[src/rtl/mem_arbiter_if.sv]
`default_nettype none
// ============================================================================
// Module   : mem_arbiter_if
// Purpose  : Bundles the fetch port, data port and SRAM pins that connect
//            to mem_arbiter.
// Revision : 1.0 - initial release
// Modports :
//   slave  - the arbiter. It receives requests and sram_rdata, and drives
//            ready/rdata, freeze and the SRAM strobes.
//   master - the pipeline/SRAM side. It is the mirror of slave.
// ============================================================================
interface mem_arbiter_if #(
  parameter int DATA_WIDTH      = 32,
  parameter int ADDR_WIDTH      = 32,
  parameter int SRAM_ADDR_WIDTH = 30
);
  logic                       if_req;
  logic [ADDR_WIDTH-1:0]      if_addr;
  logic [DATA_WIDTH-1:0]      if_rdata;
  logic                       if_ready;
  logic                       mem_rd_req;
  logic                       mem_wr_req;
  logic [ADDR_WIDTH-1:0]      mem_addr;
  logic [DATA_WIDTH-1:0]      mem_wdata;
  logic [DATA_WIDTH-1:0]      mem_rdata;
  logic                       mem_ready;
  logic                       freeze;
  logic                       sram_en;
  logic                       sram_we;
  logic [SRAM_ADDR_WIDTH-1:0] sram_addr;
  logic [DATA_WIDTH-1:0]      sram_wdata;
  logic [DATA_WIDTH-1:0]      sram_rdata;

  modport slave (
    input  if_req, if_addr, mem_rd_req, mem_wr_req, mem_addr, mem_wdata,
           sram_rdata,
    output if_rdata, if_ready, mem_rdata, mem_ready, freeze,
           sram_en, sram_we, sram_addr, sram_wdata
  );

  modport master (
    output if_req, if_addr, mem_rd_req, mem_wr_req, mem_addr, mem_wdata,
           sram_rdata,
    input  if_rdata, if_ready, mem_rdata, mem_ready, freeze,
           sram_en, sram_we, sram_addr, sram_wdata
  );
endinterface
`default_nettype wire

[src/rtl/mem_arbiter.sv]
`default_nettype none
// ============================================================================
// Module   : mem_arbiter
// Purpose  : Shares one fixed-latency single-port SRAM between the IF fetch
//            port and the MEM data port. Each access runs IDLE -> ACCESS
//            (WAIT_CYCLES cycles) -> DONE. Read data is returned together
//            with a one-cycle ready pulse. The module stalls the pipeline
//            while a data access is outstanding.
// Revision : 1.0 - initial release
// Ports    :
//   clk - system clock, rising edge
//   rst - synchronous reset, active-low
//   bus - mem_arbiter_if.slave, which carries:
//         if_req/if_addr/if_rdata/if_ready                  fetch port
//         mem_rd_req/mem_wr_req/mem_addr/mem_wdata/
//         mem_rdata/mem_ready                               data port
//         freeze                                            pipeline stall
//         sram_en/sram_we/sram_addr/sram_wdata/sram_rdata   SRAM pins
// Config   : MEM_ARB_RR_EN - when defined, a tie in IDLE goes to the port
//            that was not granted last time. Otherwise MEM always wins.
// ============================================================================
module mem_arbiter #(
  parameter int DATA_WIDTH      = 32,
  parameter int ADDR_WIDTH      = 32,
  parameter int SRAM_ADDR_WIDTH = 30,
  parameter int WAIT_CYCLES     = 4
) (
  input  logic         clk,
  input  logic         rst,
  mem_arbiter_if.slave bus
);

  localparam logic [3:0] LAST_CNT  = 4'(WAIT_CYCLES - 1);
  localparam logic       GRANT_IF  = 1'b0;
  localparam logic       GRANT_MEM = 1'b1;

  typedef enum logic [1:0] {
    IDLE   = 2'd0,
    ACCESS = 2'd1,
    DONE   = 2'd2
  } state_t;

  state_t                     state, state_next;
  logic                       grant, grant_next;
  logic                       is_write, is_write_next;
  logic [3:0]                 wait_cnt, wait_cnt_next;
  logic [SRAM_ADDR_WIDTH-1:0] addr_q, addr_next;
  logic [DATA_WIDTH-1:0]      wdata_q, wdata_next;
  logic [DATA_WIDTH-1:0]      if_rdata_q, if_rdata_next;
  logic [DATA_WIDTH-1:0]      mem_rdata_q, mem_rdata_next;
  logic                       mem_req;
  logic                       pick_mem;
  logic                       unused_addr_bits;

  // The SRAM is word addressed, so the byte offsets are not used.
  assign unused_addr_bits = ^{bus.if_addr[1:0], bus.mem_addr[1:0]};

  assign mem_req = bus.mem_rd_req | bus.mem_wr_req;

`ifdef MEM_ARB_RR_EN
  logic last_grant, last_grant_next;
  // On a tie, MEM wins only when IF was the port granted last time.
  assign pick_mem = mem_req & (~bus.if_req | (last_grant == GRANT_IF));
`else
  assign pick_mem = mem_req;
`endif

  always_ff @(posedge clk) begin
    if (!rst) begin
      state       <= IDLE;
      grant       <= GRANT_IF;
      is_write    <= 1'b0;
      wait_cnt    <= '0;
      addr_q      <= '0;
      wdata_q     <= '0;
      if_rdata_q  <= '0;
      mem_rdata_q <= '0;
`ifdef MEM_ARB_RR_EN
      last_grant  <= GRANT_IF;
`endif
    end else begin
      state       <= state_next;
      grant       <= grant_next;
      is_write    <= is_write_next;
      wait_cnt    <= wait_cnt_next;
      addr_q      <= addr_next;
      wdata_q     <= wdata_next;
      if_rdata_q  <= if_rdata_next;
      mem_rdata_q <= mem_rdata_next;
`ifdef MEM_ARB_RR_EN
      last_grant  <= last_grant_next;
`endif
    end
  end

  always_comb begin
    state_next      = state;
    grant_next      = grant;
    is_write_next   = is_write;
    wait_cnt_next   = wait_cnt;
    addr_next       = addr_q;
    wdata_next      = wdata_q;
    if_rdata_next   = if_rdata_q;
    mem_rdata_next  = mem_rdata_q;
`ifdef MEM_ARB_RR_EN
    last_grant_next = last_grant;
`endif
    case (state)
      IDLE: begin
        if (mem_req | bus.if_req) begin
          grant_next      = pick_mem;
          // When read and write are requested together, the access is a write.
          is_write_next   = pick_mem & bus.mem_wr_req;
          addr_next       = pick_mem ? bus.mem_addr[ADDR_WIDTH-1:2]
                                     : bus.if_addr[ADDR_WIDTH-1:2];
          wdata_next      = pick_mem ? bus.mem_wdata : '0;
          wait_cnt_next   = '0;
          state_next      = ACCESS;
`ifdef MEM_ARB_RR_EN
          last_grant_next = pick_mem;
`endif
        end
      end
      ACCESS: begin
        if (wait_cnt == LAST_CNT) begin
          if (grant == GRANT_MEM) mem_rdata_next = bus.sram_rdata;
          else                    if_rdata_next  = bus.sram_rdata;
          state_next = DONE;
        end else begin
          wait_cnt_next = wait_cnt + 4'd1;
        end
      end
      DONE:    state_next = IDLE;
      default: state_next = IDLE;
    endcase
  end

  assign bus.sram_en    = (state == ACCESS);
  assign bus.sram_we    = (state == ACCESS) & is_write;
  assign bus.sram_addr  = addr_q;
  assign bus.sram_wdata = wdata_q;
  assign bus.if_rdata   = if_rdata_q;
  assign bus.mem_rdata  = mem_rdata_q;
  assign bus.if_ready   = (state == DONE) & (grant == GRANT_IF);
  assign bus.mem_ready  = (state == DONE) & (grant == GRANT_MEM);

  // Freeze is forced low while rst is asserted, so the pipeline is not
  // stalled against an arbiter that is being cleared.
  assign bus.freeze = rst & ((mem_req & ~bus.mem_ready) |
                             (bus.if_req & ~bus.if_ready & (grant == GRANT_MEM)));

endmodule
`default_nettype wire

[src/flat_wrapper.sv]
// flat-port wrapper written by rule: the top's interface ports become plain ports
module mem_arbiter_flat 
#(
  parameter int DATA_WIDTH      = 32,
  parameter int ADDR_WIDTH      = 32,
  parameter int SRAM_ADDR_WIDTH = 30,
  parameter int WAIT_CYCLES     = 4
)
  (clk, rst, bus_if_req, bus_if_addr, bus_mem_rd_req, bus_mem_wr_req, bus_mem_addr, bus_mem_wdata, bus_sram_rdata, bus_if_rdata, bus_if_ready, bus_mem_rdata, bus_mem_ready, bus_freeze, bus_sram_en, bus_sram_we, bus_sram_addr, bus_sram_wdata);
  mem_arbiter_if #(.DATA_WIDTH(DATA_WIDTH), .ADDR_WIDTH(ADDR_WIDTH), .SRAM_ADDR_WIDTH(SRAM_ADDR_WIDTH)) bus_i ();
  input  logic clk;
  input  logic rst;
  input wire logic [$bits(bus_i.if_req)-1:0] bus_if_req;
  input wire logic [$bits(bus_i.if_addr)-1:0] bus_if_addr;
  input wire logic [$bits(bus_i.mem_rd_req)-1:0] bus_mem_rd_req;
  input wire logic [$bits(bus_i.mem_wr_req)-1:0] bus_mem_wr_req;
  input wire logic [$bits(bus_i.mem_addr)-1:0] bus_mem_addr;
  input wire logic [$bits(bus_i.mem_wdata)-1:0] bus_mem_wdata;
  input wire logic [$bits(bus_i.sram_rdata)-1:0] bus_sram_rdata;
  output wire logic [$bits(bus_i.if_rdata)-1:0] bus_if_rdata;
  output wire logic [$bits(bus_i.if_ready)-1:0] bus_if_ready;
  output wire logic [$bits(bus_i.mem_rdata)-1:0] bus_mem_rdata;
  output wire logic [$bits(bus_i.mem_ready)-1:0] bus_mem_ready;
  output wire logic [$bits(bus_i.freeze)-1:0] bus_freeze;
  output wire logic [$bits(bus_i.sram_en)-1:0] bus_sram_en;
  output wire logic [$bits(bus_i.sram_we)-1:0] bus_sram_we;
  output wire logic [$bits(bus_i.sram_addr)-1:0] bus_sram_addr;
  output wire logic [$bits(bus_i.sram_wdata)-1:0] bus_sram_wdata;
  assign bus_i.if_req = bus_if_req;
  assign bus_i.if_addr = bus_if_addr;
  assign bus_i.mem_rd_req = bus_mem_rd_req;
  assign bus_i.mem_wr_req = bus_mem_wr_req;
  assign bus_i.mem_addr = bus_mem_addr;
  assign bus_i.mem_wdata = bus_mem_wdata;
  assign bus_i.sram_rdata = bus_sram_rdata;
  assign bus_if_rdata = bus_i.if_rdata;
  assign bus_if_ready = bus_i.if_ready;
  assign bus_mem_rdata = bus_i.mem_rdata;
  assign bus_mem_ready = bus_i.mem_ready;
  assign bus_freeze = bus_i.freeze;
  assign bus_sram_en = bus_i.sram_en;
  assign bus_sram_we = bus_i.sram_we;
  assign bus_sram_addr = bus_i.sram_addr;
  assign bus_sram_wdata = bus_i.sram_wdata;
  mem_arbiter #(.DATA_WIDTH(DATA_WIDTH), .ADDR_WIDTH(ADDR_WIDTH), .SRAM_ADDR_WIDTH(SRAM_ADDR_WIDTH), .WAIT_CYCLES(WAIT_CYCLES)) u_core (.clk(clk), .rst(rst), .bus(bus_i));
endmodule
[config.mk]
export PLATFORM = ihp-sg13g2
export DESIGN_NAME = mem_arbiter_flat
export DESIGN_NICKNAME = d
export VERILOG_FILES = /design/src/rtl/mem_arbiter_if.sv /design/src/rtl/mem_arbiter.sv /design/src/flat_wrapper.sv
export SDC_FILE = /design/constraint.sdc
export NUM_CORES = 1
export LEC_CHECK = 0
export BUFFER_PORTS_ARGS = -buffer_cell sg13g2_buf_2
export CAP_MARGIN = 30
export CORE_UTILIZATION = 25
export CTS_CLUSTER_DIAMETER = 40
export DETAILED_ROUTE_END_ITERATION = 16
export PLACE_DENSITY_LB_ADDON = 0.15
export SYNTH_ARGS = -nofsm -noshare
export SYNTH_HDL_FRONTEND = slang
export SYNTH_SLANG_ARGS = --single-unit
[constraint.sdc]
create_clock -name clk -period 2.47 [get_ports clk]
set_input_delay 0.494 -clock clk [delete_from_list [all_inputs] [get_ports clk]]
set_output_delay 0.494 -clock clk [all_outputs]
set_load 0.1 [all_outputs]
[ihp-sg13g2_excerpts/config.mk]
# From ihp-sg13g2/config.mk (excerpt)
# The design's config.mk overrides what is set with ?=.
export DONT_USE_CELLS += \
sg13g2_lgcp_1 \
sg13g2_sighold \
sg13g2_slgcp_1 \
sg13g2_dfrbp_2
export IO_PLACER_V ?= Metal2
export IO_PLACER_H ?= Metal3
export CORE_MARGIN ?= 17.5
export PLACE_DENSITY ?= 0.65
export MIN_ROUTING_LAYER    ?= Metal2
export MAX_ROUTING_LAYER    ?= Metal5
[ihp-sg13g2_excerpts/tech.lef]
# From ihp-sg13g2/lef/sg13g2_tech.lef (excerpt)
LAYER Metal1
  TYPE ROUTING ;
  DIRECTION HORIZONTAL ;
  PITCH 0.42 ;
  WIDTH 0.16 ;
END Metal1
LAYER Metal2
  TYPE ROUTING ;
  DIRECTION VERTICAL ;
  PITCH 0.48 ;
  WIDTH 0.20 ;
END Metal2
LAYER Metal3
  TYPE ROUTING ;
  DIRECTION HORIZONTAL ;
  PITCH 0.42 ;
  WIDTH 0.20 ;
END Metal3
LAYER Metal4
  TYPE ROUTING ;
  DIRECTION VERTICAL ;
  PITCH 0.48 ;
  WIDTH 0.20 ;
END Metal4
LAYER Metal5
  TYPE ROUTING ;
  DIRECTION HORIZONTAL ;
  PITCH 0.42 ;
  WIDTH 0.20 ;
END Metal5
# From ihp-sg13g2/lef/sg13g2_stdcell.lef (excerpt)
SITE CoreSite
  CLASS CORE ;
  SIZE 0.48 BY 3.78 ;
END CoreSite
[ihp-sg13g2_excerpts/setRC.tcl]
# From ihp-sg13g2/setRC.tcl (excerpt)
# kohm/um and pF/um, for estimates until the routed wires are extracted.
set_layer_rc -layer Metal2 -resistance 2.53519E-03 -capacitance 1.69121E-04
set_layer_rc -layer Metal3 -resistance 1.54329E-03 -capacitance 1.82832E-04
set_layer_rc -layer Metal4 -resistance 6.31424E-04 -capacitance 1.66454E-04
set_layer_rc -layer Metal5 -resistance 6.84051E-04 -capacitance 8.57431E-05
set_wire_rc -signal -resistance 2.07259E-03 -capacitance 1.73072E-04
set_wire_rc -clock -resistance 2.48603E-03 -capacitance 1.44812E-04
[ihp-sg13g2_excerpts/cells.lib]
/* Excerpt of the cell library that the flow read, with its values unchanged. Cells: for some kinds
   of gate, the type with the most instances after synthesis (run 1). Some cells of the worst setup
   path after synthesis (run 1) are included. Delay tables are given for some arcs of that path.
   Everything else is left out. */
/* ihp-sg13g2/lib/sg13g2_stdcell_typ_1p20V_25C.lib */
library (sg13g2_stdcell_typ_1p20V_25C) {
  delay_model : table_lookup;
  capacitive_load_unit (1,pf);
  leakage_power_unit : "1pW";
  time_unit : "1ns";
  voltage_unit : "1V";
  nom_temperature : 25;
  nom_voltage : 1.2;
  operating_conditions (sg13g2_stdcell_typ_1p20V_25C) {
    process : 1;
    temperature : 25;
    voltage : 1.2;
  }
  lu_table_template (TIMING_DELAY_7x7ds1) {
    variable_1 : input_net_transition;
    variable_2 : total_output_net_capacitance;
  }
  cell (sg13g2_buf_2) {
    area : 9.072;
    pin (X) {
      direction : "output";
      function : "A";
      max_capacitance : 0.6;
      timing () {
        related_pin : "A";
        timing_sense : positive_unate;
        timing_type : combinational;
        cell_fall (TIMING_DELAY_7x7ds1) {
          index_1 ("0.0186, 0.0966, 0.174, 0.3294, 0.6408, 1.263, 2.5074");
          index_2 ("0.001, 0.0468, 0.078, 0.1296, 0.216, 0.36, 0.6");
          values ( \
            "0.0610477, 0.122568, 0.157706, 0.215185, 0.311077, 0.470558, 0.736255", \
            "0.0973287, 0.160149, 0.195372, 0.252816, 0.348678, 0.508213, 0.773823", \
            "0.121182, 0.185907, 0.221283, 0.278717, 0.374545, 0.533945, 0.799671", \
            "0.154834, 0.224317, 0.259635, 0.317004, 0.4127, 0.572011, 0.837483", \
            "0.200369, 0.278554, 0.314848, 0.371552, 0.466412, 0.625818, 0.890958", \
            "0.25536, 0.348347, 0.386094, 0.442896, 0.537948, 0.696205, 0.961124", \
            "0.323575, 0.436744, 0.478766, 0.539276, 0.635419, 0.794093, 1.05872" \
          );
        }
      }
    }
    pin (A) {
      direction : "input";
      capacitance : 0.00261926;
      rise_capacitance : 0.002663;
      fall_capacitance : 0.00257552;
    }
  }
  cell (sg13g2_dfrbpq_1) {
    area : 48.9888;
    cell_leakage_power : 510.516;
    pin (Q) {
      direction : "output";
      function : "IQ";
      max_capacitance : 0.3;
    }
    pin (CLK) {
      direction : "input";
      capacitance : 0.00276968;
      rise_capacitance : 0.00296935;
      fall_capacitance : 0.00253673;
    }
    pin (D) {
      direction : "input";
      capacitance : 0.00141962;
      rise_capacitance : 0.00140953;
      fall_capacitance : 0.00142972;
    }
    pin (RESET_B) {
      direction : "input";
      capacitance : 0.00508666;
      rise_capacitance : 0.00509659;
      fall_capacitance : 0.00507838;
    }
    ff (IQ,IQN) {
      clear : "RESET_B'";
      clocked_on : "CLK";
      next_state : "D";
    }
  }
  cell (sg13g2_inv_2) {
    area : 7.2576;
    pin (Y) {
      direction : "output";
      function : "!(A)";
      max_capacitance : 0.6;
      timing () {
        related_pin : "A";
        timing_sense : negative_unate;
        timing_type : combinational;
        cell_fall (TIMING_DELAY_7x7ds1) {
          index_1 ("0.0186, 0.0966, 0.174, 0.3294, 0.6408, 1.263, 2.5074");
          index_2 ("0.001, 0.0468, 0.078, 0.1296, 0.216, 0.36, 0.6");
          values ( \
            "0.0173028, 0.0716669, 0.106156, 0.163123, 0.258475, 0.417396, 0.68226", \
            "0.0342181, 0.117249, 0.15504, 0.213225, 0.308645, 0.46743, 0.732307", \
            "0.0429622, 0.15119, 0.195612, 0.259395, 0.357625, 0.516723, 0.781222", \
            "0.0539328, 0.201876, 0.259013, 0.336465, 0.4471, 0.613105, 0.878538", \
            "0.0687964, 0.27678, 0.354385, 0.456963, 0.594909, 0.787725, 1.07158", \
            "0.0883517, 0.380479, 0.491683, 0.632519, 0.819937, 1.06572, 1.40555", \
            "0.113438, 0.515765, 0.676644, 0.88139, 1.14059, 1.48104, 1.92428" \
          );
        }
      }
    }
    pin (A) {
      direction : "input";
      capacitance : 0.00567488;
      rise_capacitance : 0.0057764;
      fall_capacitance : 0.00557335;
    }
  }
  cell (sg13g2_nand2_1) {
    area : 7.2576;
    cell_leakage_power : 81.2456;
    pin (Y) {
      direction : "output";
      function : "!(A*B)";
      max_capacitance : 0.3;
    }
    pin (A) {
      direction : "input";
      capacitance : 0.00288593;
      rise_capacitance : 0.00292764;
      fall_capacitance : 0.00284422;
    }
    pin (B) {
      direction : "input";
      capacitance : 0.00297812;
      rise_capacitance : 0.00309603;
      fall_capacitance : 0.0028602;
    }
  }
  cell (sg13g2_nor2_1) {
    area : 7.2576;
    cell_leakage_power : 82.9235;
    pin (Y) {
      direction : "output";
      function : "!(A+B)";
      max_capacitance : 0.3;
      timing () {
        related_pin : "A";
        timing_sense : negative_unate;
        timing_type : combinational;
        cell_rise (TIMING_DELAY_7x7ds1) {
          index_1 ("0.0186, 0.0966, 0.174, 0.3294, 0.6408, 1.263, 2.5074");
          index_2 ("0.001, 0.0234, 0.039, 0.0648, 0.108, 0.18, 0.3");
          values ( \
            "0.0419479, 0.172917, 0.262696, 0.410879, 0.65908, 1.07259, 1.76256", \
            "0.0656106, 0.20404, 0.294121, 0.442904, 0.691418, 1.10509, 1.79543", \
            "0.078468, 0.231196, 0.322426, 0.471306, 0.720053, 1.13415, 1.82326", \
            "0.0942048, 0.278964, 0.376611, 0.528871, 0.778382, 1.19248, 1.88214", \
            "0.113173, 0.354733, 0.468592, 0.635964, 0.89528, 1.31255, 2.0027", \
            "0.138483, 0.462657, 0.607311, 0.806095, 1.09842, 1.54006, 2.23976", \
            "0.171975, 0.607649, 0.801928, 1.06065, 1.41535, 1.92632, 2.68189" \
          );
        }
      }
    }
    pin (A) {
      direction : "input";
      capacitance : 0.00304068;
      rise_capacitance : 0.00301218;
      fall_capacitance : 0.00306918;
    }
    pin (B) {
      direction : "input";
      capacitance : 0.00291906;
      rise_capacitance : 0.00299277;
      fall_capacitance : 0.00284534;
    }
  }
  cell (sg13g2_o21ai_1) {
    area : 9.072;
    cell_leakage_power : 126.64;
    pin (Y) {
      direction : "output";
      function : "!((A1+A2)*B1)";
      max_capacitance : 0.3;
    }
    pin (A1) {
      direction : "input";
      capacitance : 0.00337155;
      rise_capacitance : 0.00346418;
      fall_capacitance : 0.00327892;
    }
    pin (A2) {
      direction : "input";
      capacitance : 0.0033406;
      rise_capacitance : 0.00352754;
      fall_capacitance : 0.00315366;
    }
    pin (B1) {
      direction : "input";
      capacitance : 0.00320963;
      rise_capacitance : 0.00329962;
      fall_capacitance : 0.00311964;
    }
  }
}
# Word-level counts from Yosys, hierarchy flattened
# Cells that the tools add are included.
totals:
  reg_bits: 134
  input_bits: 133
  out_inout_bits: 131
  word_cells: 44
op_classes:
  add_sub_neg: 1
  eq_ne: 6
  n_mux: 8
  bitwise: 14
  reduce_logical: 7
ops:
  columns: ["operator", "n"]
  rows:
  - ["32-bit 2-to-1 mux", 1]
  - ["30-bit 2-to-1 mux", 1]
  - ["3-bit AND reduction", 3]
  - ["1-bit bitwise AND", 8]
  - ["4-bit 2-to-1 mux", 2]
  - ["4-bit one-hot mux with 2 select lines", 1]
  - ["4-bit by 1-bit adder with 4-bit output (second input constant)", 1]
  - ["4-bit by 2-bit == test with 1-bit output (second input constant)", 1]
  - ["2-bit 2-to-1 mux", 2]
  - ["2-bit by 1-bit inequality test with 1-bit output (second input constant)", 2]
  - ["2-bit one-hot mux with 2 select lines", 1]
  - ["2-bit AND reduction", 2]
  - ["1-bit NOT", 3]
  - ["1-bit bitwise OR", 3]
  - ["2-bit by 1-bit == test with 1-bit output (second input constant)", 1]
  - ["2-bit == test (second input constant)", 1]
  - ["2-bit logical NOT", 1]
  - ["2-bit inequality test (second input constant)", 1]
  - ["2-bit nonzero test", 1]

# Longest topological paths before layout
# Gate-level depths: netlist (run 1).
logic_depth:
  depth_word: 7
  depth_mapped: 8
  depth_no_buf: 5

# Worst setup path before layout (run 1)
# Ideal clock, no wire load.
synth_path:
  kind: "input to output"
  from: "input port rst"
  to: "output port bus_freeze"
  arrival_ns: 1.515
  t_required_ns: 1.976
  slack_ns: 0.461
  stages: 5
  path_buffers: 3
  cell_sequence: "buf_2 -> inv_2 -> buf_2 -> buf_2 -> nor2_1"
synth_between:
  elab_chain_len: 1
synth_rtl:
  columns: ["item", "line", "source"]
  rows:
  - ["start: declaration", "flat_wrapper.sv:12", "input logic rst;"]
  - ["1-bit bitwise AND", "mem_arbiter.sv:149", "assign bus.freeze = rst & ((mem_req & ~bus.mem_ready) |"]
  - ["end: declaration", "flat_wrapper.sv:24", "output wire logic [$bits(bus_i.freeze)-1:0] bus_freeze;"]
# No other way between the ends.

# Final worst setup path (run 1)
layout_path:
  from: "input port bus_mem_wr_req"
  to: "output port bus_freeze"
layout_between:
  elab_chain_len: 4
layout_rtl:
  columns: ["item", "line", "source"]
  rows:
  - ["start: declaration", "flat_wrapper.sv:16", "input wire logic [$bits(bus_i.mem_wr_req)-1:0] bus_mem_wr_req;"]
  - ["1-bit bitwise OR", "mem_arbiter.sv:58", "assign mem_req = bus.mem_rd_req | bus.mem_wr_req;"]
  - ["1-bit bitwise AND", "mem_arbiter.sv:149", null]
  - ["1-bit bitwise OR", "mem_arbiter.sv:149", null]
  - ["1-bit bitwise AND", "mem_arbiter.sv:149", null]
# No other way between the ends.

# The excerpt's cells in the synthesized netlist (run 1)
synth_cell_usage:
  columns: ["cell", "n", "total_area_um2"]
  rows:
  - ["dfrbpq_1", 134, 6564.5]
  - ["nand2_1", 72, 522.5]
  - ["o21ai_1", 69, 626.0]
  - ["nor2_1", 36, 261.3]
  - ["buf_2", 20, 181.4]
  - ["inv_2", 1, 7.3]
  - ["types not in the excerpt (25)", 314, 3617.9]
  - ["total", 646, 11780.9]

# Cell delays on the worst setup path before layout (run 1)
# Ideal clock, no wire load.
synth_launch:
  kind: "input to output"
  port_arrival_ns: 0.4940
synth_arcs:
  columns: ["cell", "arc", "edges", "input_slew_ns", "output_load_pF", "arc_delay_ns", "out_arrival_ns"]
  rows:
  - ["buf_2", "A to X", "rise to rise", 0.0000, 0.0247, 0.0834, 0.5774]
  - ["inv_2", "A to Y", "rise to fall", 0.0607, 0.0125, 0.0440, 0.6214]
  - ["buf_2", "A to X", "fall to fall", 0.0322, 0.0279, 0.1036, 0.7250]
  - ["buf_2", "A to X", "fall to fall", 0.0549, 0.0526, 0.1466, 0.8716]
  - ["nor2_1", "A to Y", "fall to rise", 0.0907, 0.1000, 0.6430, 1.5145]
synth_capture:
  arrival_ns: 1.5145
  t_required_ns: 1.9760
  slack_ns: 0.4615

==> flow_metrics.env, run 1 <==
export IMPL_outcome="complete, but fails checks"
export IMPL_violations="fanout limit"
export IMPL_path_max_fanout=8
export IMPL_pwr_share_seq_pct=47.4
export IMPL_grt_pass1_vias=6075
export IMPL_cell_internal_pwr_w=0.00515
export IMPL_crit_end="bus_freeze"
export IMPL_cts_hold_buf=0
export IMPL_hpwl_um=23800
export IMPL_nFillCells=3108
export IMPL_worst_ep_required_time_ps=1980
export IMPL_critPathArrivalTime_ps=1160
export IMPL_cp_startpoint="bus_mem_wr_req"
export IMPL_fin_crit_sh_pct=66.8
export IMPL_cts_setup_buffers=0
export IMPL_grt_antenna_before_repair=0
export IMPL_syn2layout_area_growth_pct=39.0
export IMPL_antenna_left=0
export IMPL_max_slew_margin_pct=81.6
export IMPL_grt_pass1_wl_um=44000
export IMPL_path_clk_slew_ps=30
export IMPL_synthTopCellsByArea="dfrbpq_1, o21ai_1, mux2_1"
export IMPL_timing_hold_ws_ps=280
export IMPL_critPathLaunchType="primary input"
export IMPL_cts_sinks=134
export IMPL_r2r_end="u_core.bus.if_rdata[15]"
export IMPL_grt_max_degree=17
export IMPL_hold_class="flop to flop"
export IMPL_clock_path_buffers=3
export IMPL_fin_skew_ps=7.63
export IMPL_drc=0
export IMPL_drive_above_1_share_pct=34.3
export IMPL_pre_cts_slack_ps=632
export IMPL_finalMaxSlewViolations=0
export IMPL_first_pass_iters=4
export IMPL_fin_area_sq_um=16400
export IMPL_yosys_warnings=1
export IMPL_layout_commonest_cell="buf_2"
export IMPL_post_place_cells=1060
export IMPL_dieArea_sq_um=63500
export IMPL_metal2_usage_pct=13.8
export IMPL_synth_area_per_cell_sq_um=18.2
export IMPL_initial_core_util_pct=25.3
export IMPL_finalSetupTns_ps=0
export IMPL_post_drt_wl_per_cell_um=26.2
export IMPL_max_freq_mhz=606
export IMPL_grt_overflow=0
export IMPL_cts_buffers=49
export IMPL_drt_vias_per_instance=4.83
export IMPL_stdcell_count=1115
export IMPL_top_usage_layer="Metal2"
export IMPL_ir_worst_vdd_uv=4810
export IMPL_reg2reg_slack_ps=890
export IMPL_clkLatencyLatePin_ps=370
export IMPL_placed_area_sq_um=14800
export IMPL_post_cts_resized=0
export IMPL_hold_viol=0
export IMPL_drt_iter0_drc=185
export IMPL_die_h_um=252
export IMPL_use_metal3_pct=10.9
export IMPL_switching_share_pct=20.6
export IMPL_synth_area_sq_um=11800
export IMPL_row_count=57
export IMPL_port_buffers=259
export IMPL_fin_ws_ps=820
export IMPL_cts_tree="built"
export IMPL_place_gp_congestion=0.560
export IMPL_die_x_um=252
export IMPL_regToRegStartpoint="u_core.state[0]"
export IMPL_synth_cell_types=31
export IMPL_finalSetupViolations=0
export IMPL_p_clk_share_pct=42.1
export IMPL_dr_total_vias=5385
export IMPL_critPathKind="primary input to output pin"
export IMPL_taps=0
export IMPL_critPathCaptureType="output pin"
export IMPL_htreeDepth=5
export IMPL_num_antenna_cells=0
export IMPL_finalWirelength_um=29200
export IMPL_layout_min_cycle_time_ps=1650
export IMPL_cap_viol_max_count=0
export IMPL_metal4_usage_pct=0
export IMPL_core_area_sq_um=46600
export IMPL_nets=1244
export IMPL_ios=264
export IMPL_synth_top_area_cell="dfrbpq_1"
export IMPL_power_density_nw_per_um2=396
export IMPL_seq_area_frac_synth_pct=55.7
export IMPL_fanout_violations=1
export IMPL_layout_cells_most_common_list="buf_2, dfrbpq_1, tiehi"
export IMPL_worst_pin_slew_ps=462
export IMPL_rsz0062_at_grt="no"
export IMPL_ys_seq_elements=134
export IMPL_yosys_area_top_type_share_pct=55.7
export IMPL_p_sw_w=0.00134
export IMPL_reg2reg_depth=6
export IMPL_clock_tree_root_cell="buf_8"
export IMPL_p_leak_nw=1970
export IMPL_grt_usage_pct=6.12
export IMPL_comb_power_share_pct=10.4
export IMPL_syn_inst=646
-- cell usage after synthesis --
cell	n
dfrbpq_1	134
nand2_1	72
o21ai_1	69
nor2_1	36
inv_1	34
nand2_2	34
nand3_1	34
a21oi_2	33
a21oi_1	32
nand2b_1	32
nor3_1	31
mux2_1	30
buf_2	20
buf_1	14
buf_8	8
buf_16	6
and2_1	4
buf_4	4
a221oi_1	3
or2_1	3
nand4_1	2
nor2b_1	2
a22oi_1	1
inv_2	1
inv_4	1
nand2b_2	1
nand3b_1	1
nor4_1	1
nor4_2	1
or3_1	1
tiehi	1
-- per-layer routing --
layer   routed length, um  vias up
Metal1                  -     3050
Metal2              14900     2325
Metal3              14200       10
Metal4                124        0
Metal5                  0        -
-- through the flow --
step                      power, W  utilization, %
after floorplan            0.00358               -
after global placement     0.00379            31.8
after detailed placement   0.00379            31.8
after CTS                  0.00657            35.1
after global routing       0.00673            35.1
final                      0.00649            35.1
-- final cells by class --
cell class | count | area (sq um) | area share (%)
repair buffers | 333 | 2890 | 17.7
tie cells | 134 | 973 | 5.94
clock inverters | 6 | 32.7 | 0.199
inverters | 36 | 203 | 1.24
multi-input cells | 423 | 4200 | 25.7
clock buffers | 49 | 1500 | 9.19
flip-flops and latches | 134 | 6560 | 40.1
-- registers in the layout, indices dropped and copies added, names as in the netlist --
| signal | count |
|---|---|
| u_core.bus.if_rdata | 32 |
| u_core.bus.mem_rdata | 32 |
| u_core.bus.sram_wdata | 32 |
| u_core.bus.sram_addr | 30 |
| u_core.wait_cnt | 4 |
| u_core.state | 2 |
| u_core.grant | 1 |
| u_core.is_write | 1 |
-- critical path, cell delays in order --
cell and delay, ps:
buf_2 70, or2_1 190, a22oi_1 90, nor2_1 70, buf_2 230
-- cells by family after synthesis --
kind of cell / synth area share, %
other: 0.0616
and+or+nand+nor: 18.8
buffers and inverters: 8.53
muxes: 4.62
DFF: 55.7
AOI/OAI and AO/OA: 12.3
-- power by group through the flow --
stage / Combinational [W] / Sequential (W) / Clock [W]
floorplan: 0.000199 / 0.00338 / 0
global placement: 0.000684 / 0.00310 / 0
detailed placement: 0.000682 / 0.00310 / 0
CTS: 0.000684 / 0.00308 / 0.00280
global route: 0.000728 / 0.00309 / 0.00292
finish: 0.000677 / 0.00308 / 0.00274
-- how the worst min path moves through the flow --
stage	depth (start not counted)	from	slack, ps	endpoint
after CTS	3	bus_mem_wdata[27]	270	u_core.bus.sram_wdata[27]
after global routing	3	bus_mem_wdata[0]	260	u_core.bus.sram_wdata[0]
after floorplan	2	u_core.is_write	280	u_core.is_write
after detailed placement	2	u_core.bus.sram_wdata[20]	280	u_core.bus.sram_wdata[20]
after global placement	2	u_core.bus.sram_wdata[21]	270	u_core.bus.sram_wdata[21]
final	2	u_core.bus.sram_wdata[20]	280	u_core.bus.sram_wdata[20]
Power figures use the tool's default switching activity.
==> inputs of run 2 (changes only) <==
--- a/config.mk
+++ b/config.mk
@@ -5,6 +5,7 @@
 export SDC_FILE = /design/constraint.sdc
 export NUM_CORES = 1
 export LEC_CHECK = 0
+export ABC_AREA = 1
 export BUFFER_PORTS_ARGS = -buffer_cell sg13g2_buf_2
 export CAP_MARGIN = 30
 export CORE_UTILIZATION = 25
==> constraint.sdc (replaced) <==
create_clock -name clk -period 1.7 [get_ports clk]
set_input_delay 0.34 -clock clk [delete_from_list [all_inputs] [get_ports clk]]
set_output_delay 0.34 -clock clk [all_outputs]
set_load 0.1 [all_outputs]
==> flow_metrics.env, run 2 <==
export IMPL_outcome="complete, but fails checks"
export IMPL_violations="fanout limit"
export IMPL_placed_area_sq_um=15200
export IMPL_seq_area_frac_synth_pct=56.5
export IMPL_nets=1342
export IMPL_worst_pin_slew_ps=290
export IMPL_htreeDepth=5
export IMPL_cts_setup_buffers=0
export IMPL_finalMaxSlewViolations=0
export IMPL_synthTopCellsByArea="dfrbpq_1, nor2_1, nand4_1"
export IMPL_fin_skew_ps=3.16
export IMPL_initial_core_util_pct=25.5
export IMPL_cts_buffers=49
export IMPL_grt_pass1_wl_um=46800
export IMPL_clkLatencyLatePin_ps=360
export IMPL_finalWirelength_um=31500
export IMPL_dieArea_sq_um=62800
export IMPL_first_pass_iters=4
export IMPL_min_path_cells=3
export IMPL_core_area_sq_um=45500
export IMPL_yosys_warnings=1
export IMPL_regToRegStartpoint="u_core.wait_cnt[0]"
export IMPL_synth_top_area_cell="dfrbpq_1"
export IMPL_place_gp_congestion=0.601
export IMPL_dr_total_vias=5983
export IMPL_port_buffers=259
export IMPL_hpwl_um=25200
export IMPL_r2r_end="u_core.bus.if_rdata[0]"
export IMPL_taps=0
export IMPL_hold_viol=0
export IMPL_grt_max_degree=17
export IMPL_drc=0
export IMPL_synth_cell_types=20
export IMPL_finalSetupTns_ps=0
export IMPL_synth_area_per_cell_sq_um=15.9
export IMPL_layout_min_cycle_time_ps=1540
export IMPL_critPathKind="flop to output pin"
export IMPL_reg2reg_depth=8
export IMPL_synth_commonest_cells="nor2_1, dfrbpq_1, nand2_1, a21oi_1, nand4_1"
export IMPL_antenna_left=0
export IMPL_ys_flop_type="dfrbpq_1"
export IMPL_num_antenna_cells=0
export IMPL_max_freq_mhz=651
export IMPL_holdCritStartpoint="bus_mem_wdata[14]"
export IMPL_cap_viol_max_count=0
export IMPL_syn2layout_area_growth_pct=43.9
export IMPL_grt_pass1_vias=6751
export IMPL_clock_path_buffers=3
export IMPL_power_density_nw_per_um2=574
export IMPL_hold_class="primary input to flop"
export IMPL_path_max_fanout=8
export IMPL_synth_area_sq_um=11600
export IMPL_ir_worst_vdd_uv=16100
export IMPL_fin_area_sq_um=16700
export IMPL_grt_usage_pct=6.65
export IMPL_clock_tree_root_cell="buf_8"
export IMPL_nFillCells=3069
export IMPL_drt_vias_per_instance=4.93
export IMPL_fin_crit_sh_pct=90.4
export IMPL_ys_seq_elements=134
export IMPL_die_h_um=251
export IMPL_rsz0062_at_grt="no"
export IMPL_critPathCaptureType="output pin"
export IMPL_cts_tree="built"
export IMPL_yosysMostFrequentCell="nor2_1"
export IMPL_path_clk_slew_ps=30
export IMPL_syn_inst=732
export IMPL_post_drt_wl_per_cell_um=26.0
export IMPL_yosys_area_top_type_share_pct=56.5
export IMPL_drt_iter0_drc=159
export IMPL_fanout_violations=1
export IMPL_layout_commonest_cell="buf_2"
export IMPL_drive_above_1_share_pct=27.2
export IMPL_critPathLaunchType="flop"
export IMPL_die_x_um=251
export IMPL_grt_antenna_before_repair=0
export IMPL_p_leak_nw=1870
export IMPL_ios=264
export IMPL_worst_ep_required_time_ps=1360
export IMPL_grt_overflow=0
export IMPL_row_count=56
export IMPL_min_to="u_core.bus.sram_wdata[14]"
export IMPL_critPathArrivalTime_ps=1200
export IMPL_reg2reg_slack_ps=350
export IMPL_finalSetupViolations=0
export IMPL_max_slew_margin_pct=88.4
export IMPL_layout_cells_most_common_list="buf_2, nor2_1, dfrbpq_1, tiehi, buf_1"
export IMPL_cts_sinks=134
run 2: kinds of logic (layout without fill, tap and decap cells):
kind of cell	after synthesis	count (layout)	share of synthesized area (%)
simple gates	356	356	25.1
compound gates	134	134	11.0
flops	134	134	56.5
buf+inv	107	455	7.42
other cells	1	134	0.0625
run 2: critical path: stages (launching register included):
cell and delay, ps:
dfrbpq_1 270, inv_1 150, buf_2 160, nor2_2 130
buf_16 120
run 2: worst max path at each step:
| stage | startpoint | to | slack (ps) |
|---|---|---|---|
| after floorplan | bus_mem_wr_req | bus_freeze | 40 |
| after global placement | bus_mem_wr_req | u_core.bus.sram_addr[28] | 210 |
| after detailed placement | bus_mem_wr_req | u_core.bus.sram_addr[28] | 170 |
| after CTS | u_core.grant | bus_mem_ready | 50 |
| after global routing | u_core.grant | bus_mem_ready | 30 |
| final | u_core.grant | bus_mem_ready | 160 |
run 2: layout make-up:
cell class	instances	area, sq um	share of cell area [%]
Clock inverter	6	32.7	0.195
Timing Repair Buffer	358	3230	19.3
Inverter	42	230	1.38
Clock buffer	49	1500	9.00
Multi-Input combinational cell	490	4190	25.1
Tie cell	134	973	5.82
Sequential cell	134	6560	39.3
run 2: metal layers:
layer	global-route usage (%)	vias up	routed length, um
Metal5	0	-	0
Metal4	0	0	50
Metal3	12.9	19	16600
Metal2	13.7	2595	14900
Metal1	-	3369	-
run 2: power by group:
part | total, W | internal [W] | switching, W
Combinational | 0.00110 | 0.000280 | 0.000816
Sequential | 0.00449 | 0.00444 | 0.0000508
Clock | 0.00400 | 0.00280 | 0.00121
Total | 0.00959 | 0.00752 | 0.00207
run 2: per-stage QoR:
stage	power [W]	cells	hold slack, ps	util [%]	setup WS [ps]
after floorplan	0.00528	865	269	-	42.7
after CTS	0.00971	1213	136	36.7	49.1
after global routing	0.00997	1213	131	36.7	31.8
after global placement	0.00562	1158	283	33.3	212
final	0.00959	1213	169	36.7	163
after detailed placement	0.00562	1158	289	33.3	169
run 2: repair_timing:
item,4_1_cts,5_1_grt
resized for setup,1,1
hold buffers,0,0
pin swaps,0,0
endpoints found under the setup margin,1,1
==> inputs of run 3 (changes only) <==
--- a/config.mk
+++ b/config.mk
@@ -5,7 +5,6 @@
 export SDC_FILE = /design/constraint.sdc
 export NUM_CORES = 1
 export LEC_CHECK = 0
-export ABC_AREA = 1
 export BUFFER_PORTS_ARGS = -buffer_cell sg13g2_buf_2
 export CAP_MARGIN = 30
 export CORE_UTILIZATION = 25
==> flow_metrics.env, run 3 (synthesis results as in run 1) <==
export IMPL_grt_usage_pct=6.15
export IMPL_post_place_cells=1070
export IMPL_regArea_sq_um=6560
export IMPL_finalMaxSlewViolations=0
export IMPL_power_density_nw_per_um2=574
export IMPL_die_x_um=252
export IMPL_clock_tree_root_cell="buf_8"
export IMPL_drive_above_1_share_pct=34.4
export IMPL_outcome="complete, but fails checks"
export IMPL_rsz0062_at_grt="no"
export IMPL_ir_worst_vdd_uv=6360
export IMPL_clock_path_buffers=3
export IMPL_hpwl_um=23800
export IMPL_multiInputGateArea_sq_um=4210
export IMPL_cts_sinks=134
export IMPL_critPathLaunchType="flop"
export IMPL_cp_slowest_stage_delay_ps=230
export IMPL_die_h_um=252
export IMPL_post_cts_resized=0
export IMPL_layout_cells_most_common_list="buf_2, dfrbpq_1, tiehi"
export IMPL_place_gp_congestion=0.550
export IMPL_critPathArrivalTime_ps=1150
export IMPL_worst_pin_slew_ps=282
export IMPL_crit_chain="nand2b_2, inv_4, and2_1, buf_2"
export IMPL_cts_tree="built"
export IMPL_taps=0
export IMPL_worst_path_max_delay_cell="buf_2"
export IMPL_grt_pass1_wl_um=44400
export IMPL_antenna_left=0
export IMPL_finalSetupViolations=0
export IMPL_comb_power_share_pct=10.5
export IMPL_nFillCells=3093
export IMPL_grt_overflow=0
export IMPL_critPathKind="flop to output pin"
export IMPL_p_clk_share_pct=42.3
export IMPL_grt_max_degree=17
export IMPL_path_clk_slew_ps=30
export IMPL_violations="fanout limit"
export IMPL_clkLatencyLatePin_ps=370
export IMPL_drt_vias_per_instance=4.94
export IMPL_dr_total_vias=5557
export IMPL_drc=0
export IMPL_row_count=57
export IMPL_drt_iter0_drc=172
export IMPL_htreeDepth=5
export IMPL_first_pass_iters=4
export IMPL_stdcell_count=1125
export IMPL_max_slew_margin_pct=88.8
export IMPL_p_sw_w=0.00198
export IMPL_fanout_violations=1
export IMPL_initial_core_util_pct=25.3
export IMPL_ios=264
export IMPL_fin_skew_ps=9.54
export IMPL_p_leak_nw=1960
export IMPL_cts_setup_buffers=0
export IMPL_worst_ep_required_time_ps=1360
export IMPL_nets=1254
export IMPL_grt_pass1_vias=6158
export IMPL_post_drt_wl_per_cell_um=26.2
export IMPL_fin_ws_ps=210
export IMPL_finalSetupTns_ps=0
export IMPL_fin_crit_sh_pct=87.6
export IMPL_path_max_fanout=6
export IMPL_grt_antenna_before_repair=0
export IMPL_core_area_sq_um=46600
export IMPL_layout_commonest_cell="buf_2"
export IMPL_switching_share_pct=20.9
export IMPL_hold_viol=0
export IMPL_layout_min_cycle_time_ps=1490
export IMPL_cts_buffers=49
export IMPL_dieArea_sq_um=63500
export IMPL_max_freq_mhz=671
export IMPL_pre_cts_slack_ps=155
export IMPL_pwr_share_seq_pct=47.2
export IMPL_finalWirelength_um=29400
export IMPL_cell_internal_pwr_w=0.00749
export IMPL_num_antenna_cells=0
export IMPL_hold_class="primary input to flop"
export IMPL_cts_hold_buf=0
export IMPL_critPathCaptureType="output pin"
export IMPL_port_buffers=259
export IMPL_cap_viol_max_count=0
export IMPL_syn2layout_area_growth_pct=40.2
[run 3: changes by cell type in the layout (fill, tap and decap cells not counted), moves of 28 or more]
cell / change
nor2_1: -132
nand4_1: -62
a21oi_1: -37
o21ai_1: +36
a21oi_2: +33
nand2_2: +32
a22oi_1: -31
mux2_1: +30
nand3_1: +30
nor3_1: +30
nand2b_1: +28
nor2b_1: -28
[run 3: final cells by class]
class | count | area share (%)
clock buffers | 49 | 9.11
clock inverters | 6 | 0.198
inverters | 36 | 1.23
multi-input cells | 423 | 25.5
flip-flops and latches | 134 | 39.7
tie cells | 134 | 5.89
repair buffers | 343 | 18.4
[run 3: final timing paths]
path / from / endpoint / slack, ps / cells past startpoint
setup / recovery: u_core.state[1] / bus_sram_we / 210 / 4
hold / removal: bus_mem_wdata[22] / u_core.bus.sram_wdata[22] / 140 / 3
setup reg to reg: u_core.state[1] / u_core.bus.if_rdata[7] / 370 / 7
hold reg to reg: u_core.bus.sram_wdata[28] / u_core.bus.sram_wdata[28] / 280 / 2
[run 3: routing by layer]
layer   track usage, %  vias to the layer above  routed length, um
Metal3            10.6                       34              14000
Metal5               0                        -                  0
Metal2            14.4                     2448              15300
Metal4               0                        0                144
Metal1               -                     3075                  -
[run 3: per-stage QoR]
step           util (%)  area, sq um  total power (W)  hold WS (ps)
3_3_place_gp       32.1        15000          0.00551           272
3_5_place_dp       32.1        15000          0.00551           274
6_report           35.4        16500          0.00948           144
2_1_floorplan         -        12700          0.00521           277
5_1_grt            35.4        16500          0.00983          95.1
4_1_cts            35.4        16500          0.00958           104
[run 3: power groups by stage]
stage               clock (W)  sequential (W)  combinational, W
finish                0.00400         0.00447          0.000996
global route          0.00428         0.00448           0.00107
CTS                   0.00410         0.00447           0.00100
detailed placement          0         0.00451           0.00100
global placement            0         0.00451           0.00101
floorplan                   0         0.00492          0.000290
[run 3: worst max-delay path: cells and delay by family (launching register included)]
kind / cells / cell delay, ps
buffers and inverters: 2 / 300
flip-flops: 1 / 200
AND/OR/NAND/NOR: 2 / 270
